===== config.mk =====
export PLATFORM = asap7
export DESIGN_NAME = regfile_sb
export DESIGN_NICKNAME = d
export VERILOG_FILES = /design/src/rtl/regfile_sb.sv
export SDC_FILE = /design/constraint.sdc
export NUM_CORES = 1
export LEC_CHECK = 0
export ABC_AREA = 1
export BUFFER_PORTS_ARGS = -buffer_cell BUFx4_ASAP7_75t_R
export CAP_MARGIN = 40
export CORE_MARGIN = 1.2
export CORE_UTILIZATION = 45
export CORNER = WC
export DETAILED_ROUTE_END_ITERATION = 6
export PLACE_DENSITY = 0.7
export SYNTH_ARGS = -nofsm -noshare
export SYNTH_HDL_FRONTEND = slang
export SYNTH_SLANG_ARGS = --single-unit

===== constraint.sdc =====
# times in ps, capacitances in fF
create_clock -name clk -period 1670 [get_ports clk]
set_clock_uncertainty 15 [all_clocks]
set_input_delay 334 -clock clk [delete_from_list [all_inputs] [get_ports clk]]
set_output_delay 334 -clock clk [all_outputs]
set_load 0.5 [all_outputs]

===== src/rtl/regfile_sb.sv =====
// regfile_sb: multi-ported register file with a per-register busy scoreboard.
//
// After reset the block runs an initialisation sweep (INIT) that writes
// every register once, one per clock, then enters RUN and raises ready.
//
// Ports
//   clk                 clock, all state updates on the rising edge
//   rst_n               asynchronous reset, active-low
//   ready               1 once the init sweep has finished (RUN state)
//   wr_en/wr_sel/wr_data  write port (RUN only)
//   rd1_sel/rd1_data    read port 1, combinational data
//   rd2_sel/rd2_data    read port 2, combinational data
//   sb_set/sb_sel       mark a register busy (pending producer)
//   rd1_busy/rd2_busy   busy status of the register selected on each read port
module regfile_sb #(
  parameter int XLEN     = 32,
  parameter int NREG     = 32,
  parameter int ZERO_R0  = 1,
  parameter int INIT_IDX = 1,
  parameter int BYPASS   = 1
) (
  input  logic                     clk,
  input  logic                     rst_n,
  output logic                     ready,
  input  logic                     wr_en,
  input  logic [$clog2(NREG)-1:0]  wr_sel,
  input  logic [XLEN-1:0]          wr_data,
  input  logic [$clog2(NREG)-1:0]  rd1_sel,
  input  logic [$clog2(NREG)-1:0]  rd2_sel,
  output logic [XLEN-1:0]          rd1_data,
  output logic [XLEN-1:0]          rd2_data,
  input  logic                     sb_set,
  input  logic [$clog2(NREG)-1:0]  sb_sel,
  output logic                     rd1_busy,
  output logic                     rd2_busy
);

  localparam int            AW   = $clog2(NREG);
  localparam logic [AW-1:0] LAST = AW'(NREG - 1);
  localparam bit            Z0   = (ZERO_R0 != 0);
  localparam bit            BYP  = (BYPASS != 0);

  typedef enum logic {S_INIT = 1'b0, S_RUN = 1'b1} state_t;

  state_t            state;
  state_t            state_nxt;
  logic [AW-1:0]     idx;
  logic [XLEN-1:0]   rf [NREG];
  logic [NREG-1:0]   busy;
  logic [NREG-1:0]   busy_nxt;
  logic              run;
  logic              wr_eff;
  logic              sb_eff;
  logic              fwd1, fwd2;
  logic              set1, set2;
  logic              live1, live2;

  // Value loaded into register i by the init sweep.
  function automatic logic [XLEN-1:0] init_val(input logic [AW-1:0] i);
    if (INIT_IDX == 0 || (Z0 && i == '0)) return '0;
    return XLEN'(i);
  endfunction

  // FSM state register
  always_ff @(posedge clk or negedge rst_n) begin
    if (!rst_n) state <= S_INIT;
    else        state <= state_nxt;
  end

  // FSM next state: leave INIT on the edge that writes the last register
  always_comb begin
    state_nxt = state;
    case (state)
      S_INIT:  if (idx == LAST) state_nxt = S_RUN;
      S_RUN:   state_nxt = S_RUN;
      default: state_nxt = S_INIT;
    endcase
  end

  // FSM outputs
  always_comb begin
    run   = (state == S_RUN);
    ready = run;
  end

  // Sweep counter; it only advances in INIT and wraps to 0 as RUN begins.
  always_ff @(posedge clk or negedge rst_n) begin
    if (!rst_n)              idx <= '0;
    else if (state == S_INIT) idx <= idx + AW'(1);
  end

  // Writes to r0 are dropped when it is hardwired, so its storage is never
  // observed; sb_set to r0 is likewise ignored so r0 can never report busy.
  assign wr_eff = run && wr_en && !(Z0 && wr_sel == '0);
  assign sb_eff = run && sb_set && !(Z0 && sb_sel == '0);

  // Register storage has no reset: contents are defined by the sweep alone.
  always_ff @(posedge clk) begin
    if (state == S_INIT) rf[idx] <= init_val(idx);
    else if (wr_eff)     rf[wr_sel] <= wr_data;
  end

  // Clear-on-write is applied first so a same-index sb_set wins.
  always_comb begin
    busy_nxt = busy;
    if (run && wr_en) busy_nxt[wr_sel] = 1'b0;
    if (sb_eff)       busy_nxt[sb_sel] = 1'b1;
  end

  always_ff @(posedge clk or negedge rst_n) begin
    if (!rst_n) busy <= '0;
    else        busy <= busy_nxt;
  end

  // Read ports. A forwarded write hides the busy bit it is about to clear,
  // unless a same-index sb_set keeps the register busy across the edge.
  assign fwd1  = BYP && wr_en && (wr_sel == rd1_sel);
  assign fwd2  = BYP && wr_en && (wr_sel == rd2_sel);
  assign set1  = sb_set && (sb_sel == rd1_sel);
  assign set2  = sb_set && (sb_sel == rd2_sel);
  assign live1 = run && !(Z0 && rd1_sel == '0);
  assign live2 = run && !(Z0 && rd2_sel == '0);

  assign rd1_data = !live1 ? '0 : (fwd1 ? wr_data : rf[rd1_sel]);
  assign rd2_data = !live2 ? '0 : (fwd2 ? wr_data : rf[rd2_sel]);
  assign rd1_busy = live1 && busy[rd1_sel] && (!fwd1 || set1);
  assign rd2_busy = live2 && busy[rd2_sel] && (!fwd2 || set2);

endmodule


==> Word-level counts from Yosys, hierarchy flattened <==
Memory sizes are Yosys's and may differ from the RTL's.
Index checks and enable logic that the tools add are counted.
{ "word_totals": {"ff_bits": 38, "mem_bits_rw": 1024, "input_bits": 56, "out_inout_bits": 67, "word_cells": 78, "mem_count": 1} }
{ "classes": {"addsub": 1, "order_cmp": 6, "n_eq_ne": 5, "n_mux": 28, "n_bitwise": 4, "reduce_logical": 30} }
{ "memory_table": {"columns": ["name", "depth", "width", "rd", "rd_ports_with_merged_regs", "write_ports", "line", "rtl"], "rows": [
  ["rf", 32, 32, 2, 0, 1, "48", "logic [XLEN-1:0] rf [NREG];"]
]} }
{ "op_table": {"columns": ["op", "count"], "rows": [
  ["32-bit two-way mux", 10],
  ["32-bit AND", 1],
  ["32-bit NOT", 1],
  ["32-bit bitwise OR", 1],
  ["32-bit OR reduction", 1],
  ["5-bit logical NOT", 5],
  ["5-bit by 6-bit less-than comparator with 1-bit output (second input constant)", 4],
  ["5-bit equality test", 4],
  ["1-bit logical AND", 16],
  ["1-bit two-way mux", 12],
  ["1-bit binary-select mux with 5-bit select", 2],
  ["1-bit demux with 5-bit select", 2],
  ["5-bit by 1-bit >= comparator with 1-bit output (second input constant)", 2],
  ["1-bit logical NOT", 6],
  ["5-bit by 1-bit adder with 5-bit output (second input constant)", 1],
  ["5-bit equality test (second input constant)", 1],
  ["5-bit two-way mux", 1],
  ["1-bit logical OR", 2],
  ["1-bit case mux with 2 select lines", 1],
  ["1-bit NOT", 1]
]} }

==> Depth between registers and ports, before layout <==
Gate-level depths: netlist (run 1).
{ "logic_depth": {"word_depth": 9, "mapped_depth": 13, "depth_no_buf": 10} }

==> Worst setup path before layout (run 1) <==
OpenSTA, ideal clock, no wires.
{ "synth_path": {"kind": "input port to output port", "startpoint": "in rd2_sel[0]", "endpoint": "out rd2_data[18]", "arrival_time_ps": 706.5, "required_ps": 1321.0, "path_slack_ps": 614.5, "path_stages": 11, "n_path_buf": 5, "path_cell_list": "BUFx2 -> INVx1 -> BUFx2 -> BUFx2 -> BUFx2 -> BUFx2 -> AOI21x1 -> OAI21x1 -> NAND2x1 -> NAND2x1 -> AOI21x1"} }
{ "synth_via": {"elab_chain_cells": 4, "elab_cells_between_ends": 8, "cone_classes": "eq/ne (1); mux (2); reduce/logical (4); memory (1)"} }
{ "synth_lines": {"columns": ["element", "line", "rtl"], "rows": [
  ["start, declared", "29", "input logic [$clog2(NREG)-1:0] rd2_sel,"],
  ["parallel branches: the longest is 3 deep, another holds memory read 32 x 32 bit", null, null],
  ["32-bit two-way mux (*)", "125", "assign rd2_data = !live2 ? '0 : (fwd2 ? wr_data : rf[rd2_sel]);"],
  ["end, declared", "31", "output logic [XLEN-1:0] rd2_data,"]
]} }
Every way passes the cells marked *.

==> Final worst setup path (run 1) <==
{ "layout_path": {"startpoint": "in rd1_sel[0]", "endpoint": "out rd1_data[21]"} }
{ "layout_via": {"elab_chain_cells": 4, "elab_cells_between_ends": 8, "cone_classes": "eq/ne (1); mux (2); reduce/logical (4); memory (1)"} }
{ "layout_lines": {"columns": ["element", "line", "rtl"], "rows": [
  ["start, declared", "28", "input logic [$clog2(NREG)-1:0] rd1_sel,"],
  ["parallel branches: the longest is 3 deep, another holds memory read 32 x 32 bit", null, null],
  ["32-bit two-way mux (*)", "124", "assign rd1_data = !live1 ? '0 : (fwd1 ? wr_data : rf[rd1_sel]);"],
  ["end, declared", "30", "output logic [XLEN-1:0] rd1_data,"]
]} }
Marked as above.

==> impl_metrics.ini, run 1 <==
[grt]
grt_pass1_vias = 73597
grt_pass1_wl_mm = 47.11
grt_usage_pct = 14.25
grt_max_degree = 70
grt_overflow_total = 0

[synthesis]
seq_area_frac_synth_pct = 28.39
synth_compound_area_share_pct = 42.29
syn-cell-area_mm2 = 0.001103
yosysMostFrequentCell = OAI21x1
synth_simple_gate_area_share_pct = 18.50
synth_warnings = 1
ys_async_sr_fraction_pct = 3.578
ys_ff_latch = 1062
synthDistinctLibCells = 36
synth_area_leaders = DFFHQNx1 27%, OAI21x1 23%, NAND2x1 9.1%
syn_inst = 9324
synth_comb_area_leader = compound AO/OA/AOI/OAI gates
synth_top_area_share_pct = 27.08
yosys.area_share.xor_xnor_pct = 0.2764
synthAdderAreaFrac_pct = 0
yosys-top-cells-count = 2205 x OAI21x1, 1141 x NAND2x1, 1123 x INVx1
yosysTopAreaCell = DFFHQNx1
synthFlopType = DFFHQNx1
syn_avg_cell_area_um2 = 0.1183

[die]
fp.dieH_um = 51.90
core_area_mm2 = 0.002428
rows = 182
die_area_mm2 = 0.002694
start_util_pct = 45.41
ios = 123
die_w_um = 51.90

[sta]
finalSetupTns_ps = 0
whs_ps = 66.77
worst_slew_pin_slew_ps = 309.0
timing.fmax_mhz = 737.5
setup_ws_ps = 314.0
period_share_pct = 81.20
period_needed_ps = 1356
setup_violations = 0
finalHoldViolCount = 0
finalMaxSlewViolations = 0
grt_setup_unrepaired = no
relSlewSlack_pct = 3.431

[placed_design]
dp_hpwl_mm = 20.36
gp_congestion = 0.6053
place_area_mm2 = 0.001088
port_buffers = 122
dp_cells = 9288
dp_slack_ps = 347.7

[clock_network]
numCtsBuffers = 67
cts_setup_buffers = 0
clk_pin_slew_ps = 22
cts_tree = done
clockBufferDepth = 3
cts_htree_levels = 3
cts_resized = 0
root_buffer = BUFx16f
cts_sinks = 1062
ctsHoldBuffers = 0
clock_latency_ps = 136

[power]
power_mw = 1.623
power_density_mw_per_mm2 = 1441
power.leakage_nw = 12760
vdd_drop_max_mv = 0.8908

[setup_path]
worstSetupPathType = in -> out
cp-start-kind = primary input
crit_arrival_ps = 1007
end_kind = output pin
critPathBufInv = 4
path_max_fanout = 57
cpPeakStageDelay_ps = 125
path_delay_family = buffers and inverters
crit_chain = BUFx12, BUFx6f, BUFx5, OR2x2, AND3x1, NOR2x1, AOI21x1, NOR2x1, OAI21x1, AOI21x1, BUFx4
cp_slowest_cell = BUFx5
cp.required_ps = 1321

[routing]
routed_wl_mm = 33.05
wl_m3_mm = 16.19
viasPerCell = 9.133
drtIter0Drc = 1315
num_vias = 85905
first_pass_iters = 4
wire_per_inst_um = 3.514
drc = 0
wl_m2_mm = 10.72
dr_wl_m4_mm = 5.372
drtAntennaViolNets = 0

[final_layout]
area_delta_synth_final_pct = 2.092
fin_cells = 9406
nFillCells = 11652
finish.utilization_pct = 46.36
layout.nets = 8957
n_antenna_cell = 0
drive_gt1_share_pct = 13.52
fin_area_mm2 = 0.001126

[run]
drv_cap = 0

[worst_hold_path]
holdCritPathClass = reg -> reg

[run_status]
status = finished clean
-- registers in the layout (all words and copies together) (netlist names) --
signal  count
rf       1024
idx         5
busy       32
ready       1
-- cell families after synthesis --
| kind of cell | Yosys count |
|---|---|
| other | 1 |
| buffers and inverters | 2005 |
| AOI/OAI and AO/OA | 4133 |
| xor gates and xnor gates | 19 |
| and+or+nand+nor | 2104 |
| DFF | 1062 |
-- area by class of cell --
class	instances	area, um2	area share [%]
clock inverter	17	2.916	0.2590
tie	38	1.662	0.1477
tap	456	13.30	1.181
inverter	1129	50.69	4.503
clock buffer	101	34.98	3.107
multi-input combinational	6256	673.7	59.84
sequential	1062	313.0	27.81
timing repair buffer	347	35.49	3.153
-- path summary, 6_finish.rpt --
check                                 from      endpoint  slack, ps  cells past startpoint
worst min-delay path             rf[0][11]     rf[0][11]         67                      1
worst max register to register       ready     rf[3][17]        549                     12
worst max-delay path            rd1_sel[0]  rd1_data[21]        314                     11
max in group asynchronous            rst_n        idx[2]       1378                      1
min in group asynchronous            rst_n       busy[5]        211                      1
worst min register to register   rf[0][11]     rf[0][11]         67                      1
-- power by group --
| group | internal [mW] | total [mW] | switching [mW] |
|---|---|---|---|
| clock network | 0.373 | 0.609 | 0.235 |
| registers | 0.633 | 0.654 | 0.0179 |
| logic | 0.120 | 0.360 | 0.231 |
-- cell usage in the layout, fill, tap and decap left out, types with 3 or more instances in the layout --
cell	synthesis	final
INVx1	1123	1077
AO21x1	505	503
TIEHIx1	1	38
BUFx6f	15	24
BUFx8	0	3
BUFx24	0	66
DFFASRHQNx1	38	38
INVx4	0	8
AOI21x1	775	775
BUFx10	0	7
NOR2x2	25	25
NOR3x1	8	8
DFFHQNx1	1024	1024
NAND2x1	1141	1141
INVx3	0	17
OR3x1	11	11
BUFx16f	0	9
BUFx3	100	45
AND3x1	81	81
CKINVDCx16	0	3
BUFx4	5	116
OAI21x1	2205	2205
NAND2x2	8	8
AND4x1	3	3
BUFx4f	1	7
NOR2x1	484	484
OA21x2	530	530
BUFx5	2	85
BUFx12	0	3
INVx2	5	34
INVx6	1	4
AOI211x1	113	113
BUFx2	753	83
XNOR2x2	15	15
AOI22x1	3	3
OR2x2	27	27
AND2x2	78	78
NAND3x1	235	233
XOR2x2	4	4
-- worst reg2reg max path, delay by kind of cell (launching register included) --
family	cells	stage delay [ps]
buffers and inverters	6	584
and+or+nand+nor	4	227
DFF	1	162
AOI/OAI and AO/OA	2	104
-- routing by layer --
layer,up-vias,global-route usage (%),part of all wire (%)
M1,29724,-,-
M2,48311,32.70,32
M3,7290,29.45,49
M4,562,4.868,16
M5,16,2.091,2.3
M6,2,0.002266,0.033
M7,-,0.01628,0.012
(Power assumes the default switching activity.)
==> run 2, diff against run 1 <==
--- a/config.mk
+++ b/config.mk
@@ -12,7 +12,7 @@
 export CORE_UTILIZATION = 45
 export CORNER = WC
 export DETAILED_ROUTE_END_ITERATION = 6
-export PLACE_DENSITY = 0.7
+export PLACE_DENSITY = 0.72
 export SYNTH_ARGS = -nofsm -noshare
 export SYNTH_HDL_FRONTEND = slang
 export SYNTH_SLANG_ARGS = --single-unit
==> constraint.sdc (replaced) <==
# times in ps, capacitances in fF
create_clock -name clk -period 1209 [get_ports clk]
set_clock_uncertainty 15 [all_clocks]
set_input_delay 241.8 -clock clk [delete_from_list [all_inputs] [get_ports clk]]
set_output_delay 241.8 -clock clk [all_outputs]
set_load 0.5 [all_outputs]
==> run 2 against run 1 <==
Utilization up 0.24 points. Via count up 0.85%. Die area unchanged. Count of clock-buffer cells in the layout unchanged. Non-clock buffer count up 79. Critical endpoint is now rd1_data[19]. Largest cell class unchanged. Largest power group unchanged.
==> impl_metrics.ini, run 2 (synthesis results as in run 1) <==
[power]
power_density_mw_per_mm2 = 1956
power.leakage_nw = 12900
vdd_drop_max_mv = 1.232
power_mw = 2.213

[routing]
wire_per_inst_um = 3.534
drtIter0Drc = 1343
drtAntennaViolNets = 0
viasPerCell = 9.136
routed_wl_mm = 33.51
first_pass_iters = 5
num_vias = 86632
drc = 0

[grt]
grt_usage_pct = 14.44
grt_overflow_total = 0
grt_max_degree = 72
grt_pass1_wl_mm = 47.74
grt_pass1_vias = 75070

[setup_path]
crit_arrival_ps = 857
path_max_fanout = 46
rrSetupSlack_ps = 302
crit_start = rd1_sel[2]
reg2regPathDepth = 10
end_kind = output pin
crit_chain = BUFx4, INVx4, NAND2x1, BUFx5, AOI211x1, NOR2x1, AOI21x1, NAND2x1, NAND2x1, AOI21x1, BUFx4
cp_slowest_cell = BUFx5
cp-start-kind = primary input
reg2reg_from = ready
regToRegEndpoint = rf[20][27]
cp.required_ps = 952
worstSetupPathType = in -> out
cpPeakStageDelay_ps = 111
crit_top_cell = NAND2x1

[die]
die_area_mm2 = 0.002694
core_area_mm2 = 0.002428
start_util_pct = 45.41
die_w_um = 51.90
ios = 123
rows = 182
fp.dieH_um = 51.90

[placed_design]
dp_hpwl_mm = 21.31
port_buffers = 122
dp_cells = 9367
dp_slack_ps = 136.9
place_area_mm2 = 0.001096
gp_congestion = 0.6058

[clock_network]
cts_sinks = 1062
cts_tree = done
cts_htree_levels = 3
clock_latency_ps = 137
cts_resized = 0
numCtsBuffers = 66
root_buffer = BUFx16f
ctsHoldBuffers = 0
cts_setup_buffers = 0
clk_pin_slew_ps = 20
clockBufferDepth = 3

[worst_hold_path]
hold_start = rf[0][2]
holdCritPathClass = reg -> reg
min_to = rf[0][2]
hold_depth = 1

[run_status]
status = finished clean

[final_layout]
mostFrequentLayoutCells = 2205 x OAI21x1, 1141 x NAND2x1, 1077 x INVx1
mostFrequentLayoutCell = OAI21x1
drive_gt1_share_pct = 14.25
finish.utilization_pct = 46.60
fin_cells = 9482
area_delta_synth_final_pct = 2.625
nFillCells = 11605
reg_top3 = rf (1024), busy (32), idx (5)
largest_reg_flops = 1024
layout.nets = 9035
fin_area_mm2 = 0.001132
largest_register = rf
n_antenna_cell = 0

[sta]
finalSetupTns_ps = 0
timing.fmax_mhz = 898.1
worst_slew_pin_slew_ps = 307.3
setup_ws_ps = 95.52
whs_ps = 67.58
finalHoldViolCount = 0
grt_setup_unrepaired = no
relSlewSlack_pct = 3.980
period_needed_ps = 1113
setup_violations = 0
period_share_pct = 92.10
finalMaxSlewViolations = 0

[run]
drv_cap = 0
[run 2: final cells by class]
cell class / count / area (um2) / share of cell area, %
timing repair buffer: 426 / 43.57 / 3.850
inverter: 1129 / 50.69 / 4.480
multi-input combinational: 6256 / 673.7 / 59.53
tie: 38 / 1.662 / 0.1469
clock inverter: 14 / 2.056 / 0.1817
tap: 456 / 13.30 / 1.175
sequential: 1062 / 313.0 / 27.66
clock buffer: 101 / 33.64 / 2.973
[run 2: worst max-delay path: cells and delay by family]
kind	cells	cell delay, ps
AO/OA/AOI/OAI	3	101
buffers and inverters	4	283
AND/OR/NAND/NOR	4	167
[run 2: metal layers]
| layer | routed length, um | track usage (%) |
|---|---|---|
| M7 | 55 | 0.1486 |
| M6 | 25 | 0 |
| M5 | 1079 | 2.910 |
| M4 | 5633 | 4.892 |
| M3 | 16260 | 29.77 |
| M2 | 10450 | 32.45 |
[run 2: how the worst max path moves through the flow]
stage | depth (start not counted) | to | slack [ps]
after floorplan | 11 | rd2_data[18] | 338
after global placement | 11 | rd1_data[19] | 131
after detailed placement | 11 | rd1_data[19] | 137
after CTS | 11 | rd1_data[19] | 135
after global routing | 11 | rd1_data[16] | 103
final | 11 | rd1_data[19] | 96
[run 2: power by group]
part / total (mW) / switching (mW) / internal (mW)
Combinational: 0.498 / 0.321 / 0.167
Sequential: 0.903 / 0.0249 / 0.875
Clock: 0.812 / 0.320 / 0.492
Total: 2.21 / 0.666 / 1.53
==> run 3, diff against run 2 <==
--- a/config.mk
+++ b/config.mk
@@ -5,13 +5,13 @@
 export SDC_FILE = /design/constraint.sdc
 export NUM_CORES = 1
 export LEC_CHECK = 0
-export ABC_AREA = 1
 export BUFFER_PORTS_ARGS = -buffer_cell BUFx4_ASAP7_75t_R
 export CAP_MARGIN = 40
 export CORE_MARGIN = 1.2
 export CORE_UTILIZATION = 45
 export CORNER = WC
 export DETAILED_ROUTE_END_ITERATION = 6
+export GPL_ROUTABILITY_DRIVEN = 0
 export PLACE_DENSITY = 0.72
 export SYNTH_ARGS = -nofsm -noshare
 export SYNTH_HDL_FRONTEND = slang
==> run 3 against run 2 <==
The run now ends with max-slew violations unresolved. Fmax up 0.11%. Clock power down 4.7%. Cell area down 19%. Cell count down 21%. Critical path depth down 3. Wire length down 24%. Worst setup slack better by 1.3 ps. Sequential power up 11%. Critical path type unchanged. Largest cell class unchanged.
==> impl_metrics.ini, run 3 <==
[die]
ios = 123
start_util_pct = 45.34
die_area_mm2 = 0.002230
die_w_um = 47.23
fp.dieH_um = 47.23
rows = 165
core_area_mm2 = 0.001994

[synthesis]
syn_avg_cell_area_um2 = 0.1216
yosys.area_share.xor_xnor_pct = 0.3015
synth_area_leaders = DFFHQNx1 33%, NAND2x1 11%, OA21x2 10%
synthDistinctLibCells = 36
synth_top_area_share_pct = 33.02
ys_ff_latch = 1062
synth_simple_gate_area_share_pct = 24.53
syn_inst = 7436
synth_comb_area_leader = compound AO/OA/AOI/OAI gates
seq_area_frac_synth_pct = 34.61
yosysMostFrequentCell = NAND2x1
synthAdderAreaFrac_pct = 0
syn-cell-area_um2 = 904.3
yosys-top-cells-count = 1128 x NAND2x1, 1024 x DFFHQNx1, 965 x AO21x1
synthFlopType = DFFHQNx1
synth_compound_area_share_pct = 32.12
ys_async_sr_fraction_pct = 3.578
yosysTopAreaCell = DFFHQNx1
synth_warnings = 1

[setup_path]
cp.required_ps = 952
end_kind = output pin
crit_chain = BUFx4, INVx1, AND2x2, BUFx6f, AOI221x1, AO221x1, AO32x1, BUFx4
cp-start-kind = primary input
crit_top_cell = BUFx4
crit_start = rd1_sel[2]
critPathBufInv = 4
cpPeakStageDelay_ps = 109
path_max_fanout = 28
worstSetupPathType = in -> out
path_delay_family = buffers and inverters
reg2reg_from = ready
cp_slowest_cell = AND2x2
crit_arrival_ps = 855
rrSetupSlack_ps = 374

[final_layout]
largest_register = rf
n_antenna_cell = 0
mostFrequentLayoutCells = 1128 x NAND2x1, 1024 x DFFHQNx1, 965 x AO21x1
largest_reg_flops = 1024
reg_top3 = rf (1024), busy (32), idx (5)
multi_input_area_um2 = 515.0
drive_gt1_share_pct = 35.90
layout.nets = 7125
mostFrequentLayoutCell = NAND2x1
seqCellArea_um2 = 313.0
nFillCells = 9525
area_delta_synth_final_pct = 1.964

[routing]
first_pass_iters = 5
drtIter0Drc = 1902
drc = 0
drtAntennaViolNets = 0
viasPerCell = 9.209
num_vias = 69370
dr_wl_m4_mm = 3.743
wire_per_inst_um = 3.387
routed_wl_mm = 25.52
wl_m2_mm = 8.981
wl_m3_mm = 12.11

[power]
p_int_mw = 1.658
clkPwrFrac_pct = 34.5
seqPwrFrac_pct = 44.5
power_density_mw_per_mm2 = 2434
swShare_pct = 25.64
p_switching_mw = 0.5754
power.leakage_nw = 11440
combinationalPowerShare_pct = 21.0
vdd_drop_max_mv = 1.340

[sta]
grt_setup_unrepaired = no
finalHoldViolCount = 0
whs_ps = 67.67
timing.fmax_mhz = 899.1
finalMaxSlewViolations = 73
period_needed_ps = 1112
period_share_pct = 92.00
worst_slew_pin_slew_ps = 334.5
setup_violations = 0
relSlewSlack_pct = -4.535
finalSetupTns_ps = 0

[clock_network]
numCtsBuffers = 59
root_buffer = BUFx16f
ctsHoldBuffers = 0
clockBufferDepth = 3
cts_setup_buffers = 0
clk_pin_slew_ps = 23
clock_latency_ps = 135
cts_htree_levels = 2
cts_resized = 0
cts_sinks = 1062
cts_tree = done

[grt]
grt_pass1_wl_mm = 36.50
grt_overflow_total = 0
grt_max_degree = 93
grt_pass1_vias = 58661
grt_usage_pct = 13.23

[run_status]
violations = max-slew violations
status = finished with violations

[placed_design]
port_buffers = 122
dp_hpwl_mm = 15.30

[worst_hold_path]
holdCritPathClass = reg -> reg
hold_start = busy[0]

[run]
drv_cap = 0
[run 3: changes by cell type after synthesis, moves of 234 or more]
cell	delta
AND2x2	+688
NAND3x1	-234
NOR2x1	-305
OA211x2	+359
AO21x1	+460
INVx1	-815
OAI21x1	-2079
AOI21x1	-739
OA21x2	+363
OR3x1	+262
[run 3: layout make-up]
type | count | share of cell area (%)
Tie cell | 38 | 0.1803
Sequential cell | 1062 | 33.95
Clock inverter | 21 | 0.3178
Tap cell | 413 | 1.306
Inverter | 308 | 1.486
Multi-Input combinational cell | 5282 | 55.85
Timing Repair Buffer | 318 | 3.487
Clock buffer | 91 | 3.420
[run 3: worst register-to-register path, stage by stage, from the launching register on]
cell         delay (ps)
DFFASRHQNx1          94
INVx1                73
AND3x1              156
BUFx3               134
OA21x2               82
AND4x1               96
BUFx3                90
NOR2x1               46
AO21x1               37
[run 3: worst paths after layout]
kind / to / depth (start not counted)
max in group asynchronous: busy[27] / 1
min in group asynchronous: busy[18] / 1
worst min register to register: busy[0] / 1
worst max-delay path: rd1_data[30] / 8
worst min-delay path: busy[0] / 1
worst max register to register: rf[8][7] / 8
[run 3: kinds of logic after synthesis]
logic type      Yosys count
compound gates         2745
other cells               1
buf+inv                1091
flops                  1062
simple gates           2520
xor+xnor                 17
[run 3: power by group through the flow]
| stage | clock [mW] | combinational [mW] | sequential [mW] |
|---|---|---|---|
| floorplan | 0 | 0.404 | 1.02 |
| global placement | 0 | 0.460 | 1.02 |
| detailed placement | 0 | 0.463 | 1.02 |
| CTS | 0.772 | 0.465 | 0.999 |
| global route | 0.798 | 0.488 | 1.00 |
| finish | 0.774 | 0.471 | 1.00 |
[run 3: per-layer routing]
layer / track usage, % / vias up / part of all wire (%)
M7: 0 / - / 0
M6: 0 / 0 / 0.12
M5: 2.239 / 13 / 2.5
M4: 3.612 / 512 / 15
M3: 26.61 / 5703 / 47
M2: 31.86 / 38518 / 35
M1: - / 24624 / -
[run 3: per-stage QoR]
step | setup slack [ps] | instance area, um2 | power, mW | utilization (%) | cells
2_1_floorplan | 320.4 | 905.9 | 1.421 | - | 7473
3_3_place_gp | 139.6 | 887.6 | 1.484 | 44.50 | 7421
3_5_place_dp | 133.9 | 887.6 | 1.488 | 44.50 | 7421
4_1_cts | 133.1 | 922.0 | 2.237 | 46.23 | 7533
5_1_grt | 103.0 | 922.0 | 2.291 | 46.23 | 7533
6_report | 96.78 | 922.0 | 2.244 | 46.23 | 7533
